--- src/rtl/nerv_dmem_wb_bridge.sv ---
// rtl/nerv_dmem_wb_bridge.sv - NERV data-memory port to single-outstanding classic Wishbone master
// Optional ack timeout with sticky bus_err_o: define NERV_DMEM_BRIDGE_TIMEOUT_EN.
module nerv_dmem_wb_bridge #(
    parameter int ADDR_WIDTH     = 32,
    parameter int DATA_WIDTH     = 32,
    parameter int TIMEOUT_CYCLES = 255
) (
    input  logic                  sys_clk,
    input  logic                  rst_n,
    input  logic                  dmem_valid_i,
    input  logic [ADDR_WIDTH-1:0] dmem_addr_i,
    input  logic [3:0]            dmem_wstrb_i,
    input  logic [DATA_WIDTH-1:0] dmem_wdata_i,
    output logic [DATA_WIDTH-1:0] dmem_rdata_o,
    output logic                  stall_o,
    output logic                  wb_cyc_o,
    output logic                  wb_stb_o,
    output logic                  wb_we_o,
    output logic [3:0]            wb_sel_o,
    output logic [ADDR_WIDTH-1:0] wb_addr_o,
    output logic [DATA_WIDTH-1:0] wb_data_o,
    input  logic [DATA_WIDTH-1:0] wb_data_i,
    input  logic                  wb_ack_i,
    output logic                  bus_err_o
);

    typedef enum logic [1:0] {
        IDLE = 2'd0,
        BUS  = 2'd1,
        DONE = 2'd2
    } state_t;

    state_t                  state_q, state_d;
    logic                    cyc_q, cyc_d;
    logic                    we_q, we_d;
    logic [3:0]              sel_q, sel_d;
    logic [ADDR_WIDTH-1:0]   addr_q, addr_d;
    logic [DATA_WIDTH-1:0]   wdata_q, wdata_d;
    logic [DATA_WIDTH-1:0]   rdata_q, rdata_d;

    logic [1:0] unused_addr_lsbs;
    assign unused_addr_lsbs = dmem_addr_i[1:0];

`ifdef NERV_DMEM_BRIDGE_TIMEOUT_EN
    localparam logic [15:0] TMO_LAST = 16'(TIMEOUT_CYCLES - 1);

    logic [15:0] tmo_cnt_q, tmo_cnt_d;
    logic        err_q, err_d;
`else
    logic [15:0] unused_timeout;
    assign unused_timeout = 16'(TIMEOUT_CYCLES);
`endif

    always_comb begin
        state_d = state_q;
        cyc_d   = cyc_q;
        we_d    = we_q;
        sel_d   = sel_q;
        addr_d  = addr_q;
        wdata_d = wdata_q;
        rdata_d = rdata_q;
        stall_o = 1'b0;
`ifdef NERV_DMEM_BRIDGE_TIMEOUT_EN
        tmo_cnt_d = tmo_cnt_q;
        err_d     = err_q;
`endif
        case (state_q)
            IDLE: begin
                // Freeze the core in the very cycle it raises the request.
                stall_o = dmem_valid_i;
                if (dmem_valid_i) begin
                    addr_d  = {dmem_addr_i[ADDR_WIDTH-1:2], 2'b00};
                    we_d    = |dmem_wstrb_i;
                    sel_d   = (|dmem_wstrb_i) ? dmem_wstrb_i : 4'hF;
                    wdata_d = dmem_wdata_i;
                    cyc_d   = 1'b1;
                    state_d = BUS;
`ifdef NERV_DMEM_BRIDGE_TIMEOUT_EN
                    tmo_cnt_d = 16'd0;
`endif
                end
            end
            BUS: begin
                stall_o = 1'b1;
                if (wb_ack_i) begin
                    cyc_d   = 1'b0;
                    state_d = DONE;
                    if (!we_q) begin
                        rdata_d = wb_data_i;
                    end
`ifdef NERV_DMEM_BRIDGE_TIMEOUT_EN
                end else if (tmo_cnt_q == TMO_LAST) begin
                    // Abandon a silent slave; the core sees a poison read value.
                    cyc_d   = 1'b0;
                    state_d = DONE;
                    err_d   = 1'b1;
                    if (!we_q) begin
                        rdata_d = DATA_WIDTH'(32'hDEADBEEF);
                    end
                end else begin
                    tmo_cnt_d = tmo_cnt_q + 16'd1;
`endif
                end
            end
            DONE: begin
                state_d = IDLE;
            end
            default: begin
                state_d = IDLE;
                cyc_d   = 1'b0;
            end
        endcase
    end

    always_ff @(posedge sys_clk or negedge rst_n) begin
        if (!rst_n) begin
            state_q <= IDLE;
            cyc_q   <= 1'b0;
            we_q    <= 1'b0;
            sel_q   <= 4'h0;
            addr_q  <= '0;
            wdata_q <= '0;
            rdata_q <= '0;
        end else begin
            state_q <= state_d;
            cyc_q   <= cyc_d;
            we_q    <= we_d;
            sel_q   <= sel_d;
            addr_q  <= addr_d;
            wdata_q <= wdata_d;
            rdata_q <= rdata_d;
        end
    end

`ifdef NERV_DMEM_BRIDGE_TIMEOUT_EN
    always_ff @(posedge sys_clk or negedge rst_n) begin
        if (!rst_n) begin
            tmo_cnt_q <= 16'd0;
            err_q     <= 1'b0;
        end else begin
            tmo_cnt_q <= tmo_cnt_d;
            err_q     <= err_d;
        end
    end

    assign bus_err_o = err_q;
`else
    assign bus_err_o = 1'b0;
`endif

    assign wb_cyc_o     = cyc_q;
    assign wb_stb_o     = cyc_q;
    assign wb_we_o      = we_q;
    assign wb_sel_o     = sel_q;
    assign wb_addr_o    = addr_q;
    assign wb_data_o    = wdata_q;
    assign dmem_rdata_o = rdata_q;

endmodule

--- config.mk ---
export PLATFORM = asap7
export DESIGN_NAME = nerv_dmem_wb_bridge
export DESIGN_NICKNAME = d
export VERILOG_FILES = /design/src/rtl/nerv_dmem_wb_bridge.sv
export SDC_FILE = /design/constraint.sdc
export NUM_CORES = 1
export LEC_CHECK = 0
export BUFFER_PORTS_ARGS = -buffer_cell BUFx2_ASAP7_75t_R
export CELL_PAD_IN_SITES_DETAIL_PLACEMENT = 0
export CELL_PAD_IN_SITES_GLOBAL_PLACEMENT = 1
export CORE_ASPECT_RATIO = 0.6
export CORE_MARGIN = 1
export CORE_UTILIZATION = 36
export CORNER = TC
export CTS_BUF_LIST = BUFx8_ASAP7_75t_R
export DETAILED_ROUTE_END_ITERATION = 16
export GPL_TIMING_DRIVEN = 0
export PLACE_DENSITY = 0.81
export SETUP_SLACK_MARGIN = 10.0
export SYNTH_ARGS = -nofsm -noshare
export SYNTH_HDL_FRONTEND = slang
export SYNTH_SLANG_ARGS = --single-unit
--- constraint.sdc ---
# times in ps, capacitances in fF
create_clock -name sys_clk -period 200 [get_ports sys_clk]
set_input_delay 10 -clock sys_clk [delete_from_list [all_inputs] [get_ports sys_clk]]
set_output_delay 10 -clock sys_clk [all_outputs]
set_load 0.5 [all_outputs]
==> qor.yml, run 1 <==
synth:
  ys.flop_type: "DFFASRHQNx1"
  netlist_top_cells_count: "INVx1, DFFASRHQNx1, AND2x2, AO21x2, AO21x1"
  yosys_register_bits: 102
  syn_area_um2: 67.4
  synthCells: 453
  synth_top_area_cell: "DFFASRHQNx1"
  avgSynthCellArea_um2: 0.149
  yosysWarnings: 1
  synthDistinctLibCells: 21
  async_flop_share_pct: 100
  yosysSeqAreaShare_pct: 57.4
  synth_area_leaders: "DFFASRHQNx1, AO21x2, AND2x2, INVx1, AND5x1"
  post-synth-top-count-cell: "INVx1"
  synth_top_area_share_pct: 57.4
timing:
  finalCritPeriodShare_pct: 114
  fmax_mhz: 4370
  report.final.hold_viol_count: 0
  worst_pin_slew_ps: 127
  drv_slew: 0
  rsz0062_at_grt: "yes"
  finClkSkew_ps: 3.89
  finalSetupViolCount: 97
  slew_headroom_pct: 60.3
  worst_slack_ps: -28.8
  finalCriticalPeriod_ps: 229
setup_path:
  worst_r2r_path_depth: 6
  end_kind: "flip-flop"
  critPathKind: "reg -> reg"
  worst-r2r-setup-slack_ps: -29
  critical_path_required_ps: 249
  crit_path_start_kind: "flip-flop"
  arrival_ps: 278
  worstReg2RegStart: "state_q[1]"
  path_max_fanout: 10
  setup.worst_path.start: "state_q[1]"
  r2r-end: "dmem_rdata_o[29]"
routing:
  avgRoutedWirePerCell_um: 1.87
  initialDrtViolationCount: 135
  vias: 5794
  wirelength_um: 1810
  vias_per_cell: 5.97
  drtPass1Iterations: 3
  post-route-drc-count: 0
  ant_nets: 0
clock_network:
  cts_sinks: 102
  insertion_delay_ps: 56
  clock_path_buffers: 2
  cts_root_buffer: "BUFx8"
  cts_max_level: 3
  clk_pin_slew_ps: 19
  cts_made_buffers: 9
  cts_tree: "built"
floorplanning:
  die_y_um: 12.6
  pin_count: 209
  rows: 38
  die_w_um: 19.7
  dieArea_um2: 248
  core_um2: 181
  start_util_pct: 37.3
global_route:
  overflow: 0
  grt_busiest_layer: "M2"
  gr-usage-all-layers_pct: 9.02
  grt_max_degree: 46
  m3_usage_pct: 15.0
  use_m2_pct: 22.1
  grt_pass1_wl_um: 2890
  grt_pass1_vias: 5669
  use_m4_pct: 4.97
power_and_ir_drop:
  leakagePower_uw: 0.0758
  ir_drop_mv: 6.71
  p_per_area_nw_per_um2: 27800
flow_run:
  maxCapViolCount: 0
run_status:
  violations: "setup timing"
  status: "finished, violations left"
finish:
  multi_input_area_um2: 20.8
  drive_gt1_share_pct: 56.3
  final_net_count: 994
  n_fill_cell: 950
  area_delta_synth_final_pct: 50.6
  diodes: 0
  regArea_um2: 38.7
  final_area_um2: 101
  fin_util_pct: 56.2
placement:
  port-buffer-count: 203
  placed_cell_area_um2: 90.1
  place.gp.congestion: 0.553
  hpwl_um: 1350
min_path:
  hold_path.class: "in -> async"
## metal layers
layer / wire length [um] / share of wire (%)
M3: 724 / 40
M6: 0 / 0
M2: 704 / 39
M7: 0 / 0
M4: 298 / 16
M5: 86 / 4.7
## power breakdown
part	internal (uW)	switching, uW
clock	182	207
combinational	745	576
sequential	1020	94.5
## logic make-up after synthesis
logic type	share of synthesized area, %
AND/OR/NAND/NOR	15.3
AO/OA/AOI/OAI	15.0
other	0.130
flip-flops	57.4
buffers and inverters	12.1
## critical path, cell delays in order (launching register included)
cell	delay (ps)
DFFASRHQNx1	62
BUFx3	27
BUFx3	21
INVx1	8
OR4x2	52
BUFx6f	28
AO21x1	22
## cells in the final DEF (no fill, tap or decap), types with 4 or more instances in the layout
master	count
AND2x2	62
AND4x1	4
AND5x1	30
AO21x1	38
AO21x2	58
AOI22x1	4
BUFx2	320
BUFx3	20
BUFx6f	14
BUFx8	10
DFFASRHQNx1	102
INVx1	105
TIEHIx1	102
## flip-flops by register name (all words and copies together), names as in the netlist
name / count
state_q: 2
wb_sel_o: 4
wb_cyc_o: 1
dmem_rdata_o: 32
wb_data_o: 32
wb_addr_o: 30
wb_we_o: 1
## worst max path at each step
stage	end	slack, ps	depth (start not counted)
floorplan	wb_data_o[11]	-8	5
global placement	wb_data_o[6]	-30	4
detailed placement	wb_data_o[4]	-31	4
CTS	dmem_rdata_o[3]	-26	6
global route	dmem_rdata_o[29]	-34	6
finish	dmem_rdata_o[29]	-29	6
## metrics by stage
| stage | hold slack (ps) | instances | total power, uW | setup TNS (ps) | setup WS [ps] |
|---|---|---|---|---|---|
| floorplan | -11.2 | 556 | 1860 | -487 | -8.23 |
| global placement | 51.1 | 835 | 2350 | -1681 | -30.2 |
| detailed placement | 26.3 | 837 | 2360 | -1815 | -31.1 |
| CTS | 0.589 | 962 | 2820 | -2081 | -25.9 |
| global route | 2.75 | 970 | 2940 | -2781 | -33.6 |
| finish | 3.29 | 970 | 2830 | -2187 | -28.8 |
## layout make-up
type / instances / area share [%]
clock buffer: 10 / 1.72
sequential: 102 / 38.1
timing repair buffer: 323 / 24.1
buffer: 35 / 3.76
multi-input combinational: 207 / 20.5
tap: 76 / 2.18
inverter: 107 / 4.70
clock inverter: 5 / 0.417
tie: 105 / 4.53
## repair_timing
action,4_1_cts,5_1_grt
hold buffers,103,0
endpoints found under the hold margin,125,0
setup buffers,7,6
gates cloned,0,2
pin swaps,2,0
endpoints found under the setup margin,103,102
resized for setup,11,3
No activity file was read; power rests on OpenSTA's default activity.
==> inputs of run 2 (changes only) <==
--- a/config.mk
+++ b/config.mk
@@ -5,12 +5,13 @@
 export SDC_FILE = /design/constraint.sdc
 export NUM_CORES = 1
 export LEC_CHECK = 0
+export ABC_AREA = 1
 export BUFFER_PORTS_ARGS = -buffer_cell BUFx2_ASAP7_75t_R
 export CELL_PAD_IN_SITES_DETAIL_PLACEMENT = 0
 export CELL_PAD_IN_SITES_GLOBAL_PLACEMENT = 1
 export CORE_ASPECT_RATIO = 0.6
 export CORE_MARGIN = 1
-export CORE_UTILIZATION = 36
+export CORE_UTILIZATION = 37
 export CORNER = TC
 export CTS_BUF_LIST = BUFx8_ASAP7_75t_R
 export DETAILED_ROUTE_END_ITERATION = 16
==> qor.yml, run 2 <==
finish:
  layout_commonest_cell: "BUFx2"
  fin_util_pct: 60.3
  drive_gt1_share_pct: 45.0
  final_net_count: 1219
  multi_input_area_um2: 29.4
  diodes: 0
  final_area_um2: 125
  regArea_um2: 38.7
  final_cell_mix: "BUFx2, INVx1, OAI21x1"
  area_delta_synth_final_pct: 59.3
  n_fill_cell: 1096
synth:
  synth_area_leaders: "DFFASRHQNx1, OAI21x1, INVx1, NAND3x1, NAND2x1"
  yosysWarnings: 1
  synthDistinctLibCells: 19
  yosys_register_bits: 102
  netlist_top_cells_count: "INVx1, OAI21x1, DFFASRHQNx1, NAND2x1, NAND3x1"
  ys.flop_type: "DFFASRHQNx1"
  synthCells: 559
  yosysSeqAreaShare_pct: 49.1
  syn_area_um2: 78.7
  synth_top_area_cell: "DFFASRHQNx1"
  avgSynthCellArea_um2: 0.141
  async_flop_share_pct: 100
  synth_top_area_share_pct: 49.1
global_route:
  grt_pass1_wl_um: 3320
  gr-usage-all-layers_pct: 9.37
  use_m4_pct: 4.22
  grt_max_degree: 40
  overflow: 0
  use_m2_pct: 22.9
  grt_busiest_layer: "M2"
  m3_usage_pct: 16.4
  grt_pass1_vias: 6647
setup_path:
  cp_num_cells: 7
  critical_path_required_ps: 237
  critical_path.max_stage_delay_ps: 64
  worst_r2r_path_depth: 7
  path_max_fanout: 6
  critPathKind: "reg -> reg"
  crit_path_start_kind: "flip-flop"
  path_common_cell: "BUFx12f"
  arrival_ps: 263
  crit_slowest_cell: "DFFASRHQNx1"
  end_kind: "flip-flop"
  cp_top_family: "buffers and inverters"
  path_cells: "BUFx3, NAND2x2, OR2x2, BUFx6f, BUFx12f, BUFx12f, OAI21x1"
  crit_buf_inv: 4
clock_network:
  cts_tree: "built"
  cts_sinks: 102
  clock_path_buffers: 2
  insertion_delay_ps: 55
  clk_pin_slew_ps: 20
  cts_made_buffers: 9
  cts_root_buffer: "BUFx8"
  cts_max_level: 3
routing:
  wirelength_um: 2100
  drtPass1Iterations: 4
  vias: 6998
  vias_per_cell: 5.83
  ant_nets: 0
  post-route-drc-count: 0
  initialDrtViolationCount: 93
  avgRoutedWirePerCell_um: 1.75
floorplanning:
  start_util_pct: 37.9
  die_y_um: 13.3
  pin_count: 209
  dieArea_um2: 277
  rows: 41
  core_um2: 208
  die_w_um: 20.8
power_and_ir_drop:
  p_per_area_nw_per_um2: 24700
  ir_drop_mv: 8.36
  power_uw: 3090
  leakagePower_uw: 0.0902
min_path:
  hold_path.class: "in -> reg"
  min_delay_path_depth: 5
placement:
  hpwl_um: 1450
  port-buffer-count: 203
  placed_cell_area_um2: 102
  place.gp.congestion: 0.560
timing:
  hold_slack_ps: 3.09
  drv_slew: 0
  fmax_mhz: 4430
  slew_headroom_pct: 53.4
  rsz0062_at_grt: "yes"
  worst_pin_slew_ps: 149
  report.final.hold_viol_count: 0
  finClkSkew_ps: 2.59
  finalCritPeriodShare_pct: 113
  finalSetupViolCount: 102
  finalCriticalPeriod_ps: 226
  worst_slack_ps: -25.5
run_status:
  status: "finished, violations left"
  violations: "setup timing"
flow_run:
  maxCapViolCount: 0
[run 2: path summary, 6_finish.rpt]
path                                startpoint               end  slack (ps)
worst max-delay path                state_q[1]      wb_data_o[6]         -26
worst min-delay path            dmem_addr_i[2]      wb_addr_o[2]           3
worst max register to register      state_q[1]      wb_data_o[6]         -26
worst min register to register   wb_data_o[22]     wb_data_o[22]          64
max in group asynchronous                rst_n     wb_addr_o[16]         116
min in group asynchronous                rst_n  dmem_rdata_o[24]          12
[run 2: cell families after synthesis]
logic type / share of synthesized area (%)
other: 0.111
and+or+nand+nor: 11.4
DFF: 49.1
AOI/OAI and AO/OA: 25.7
buffers and inverters: 13.6
[run 2: what timing repair did]
action,in CTS,in global routing
endpoints found under the hold margin,134,3
endpoints found under the setup margin,103,102
pin swaps,28,10
cloned,7,2
gates resized for setup,60,21
hold buffers,200,6
setup buffers,22,3
[run 2: report_power, final]
| group | internal [uW] | switching, uW |
|---|---|---|
| Clock | 178 | 204 |
| Combinational | 791 | 899 |
| Sequential | 945 | 77.2 |
| Total | 1910 | 1180 |
[run 2: through the flow]
| step | TNS (ps) | std cells | setup slack, ps |
|---|---|---|---|
| floorplan | -962 | 662 | -17.4 |
| global placement | -2749 | 947 | -40.3 |
| detailed placement | -2671 | 949 | -40.3 |
| CTS | -1905 | 1193 | -24.9 |
| global route | -2495 | 1201 | -32.2 |
| finish | -1880 | 1201 | -25.5 |
[run 2: worst reg2reg max path, stage by stage (launching register included)]
cell and delay, ps:
DFFASRHQNx1 64, BUFx3 26, NAND2x2 12, OR2x2 25, BUFx6f 21, BUFx12f 26, BUFx12f 20, OAI21x1 13
[run 2: metal layers]
metal | wire (um) | up-vias
M4 | 244 | 124
M5 | 101 | 0
M6 | 0 | 0
M2 | 858 | 3757
M3 | 898 | 432
M1 | - | 2685
M7 | 0 | -
[run 2: layout make-up]
type                       instances  area share, %
sequential                       102           30.8
timing repair buffer             443           28.3
multi-input combinational        249           23.4
inverter                         167           5.83
buffer                            38           4.38
tie                              105           3.66
tap                               82           1.91
clock buffer                      10           1.39
clock inverter                     5          0.256
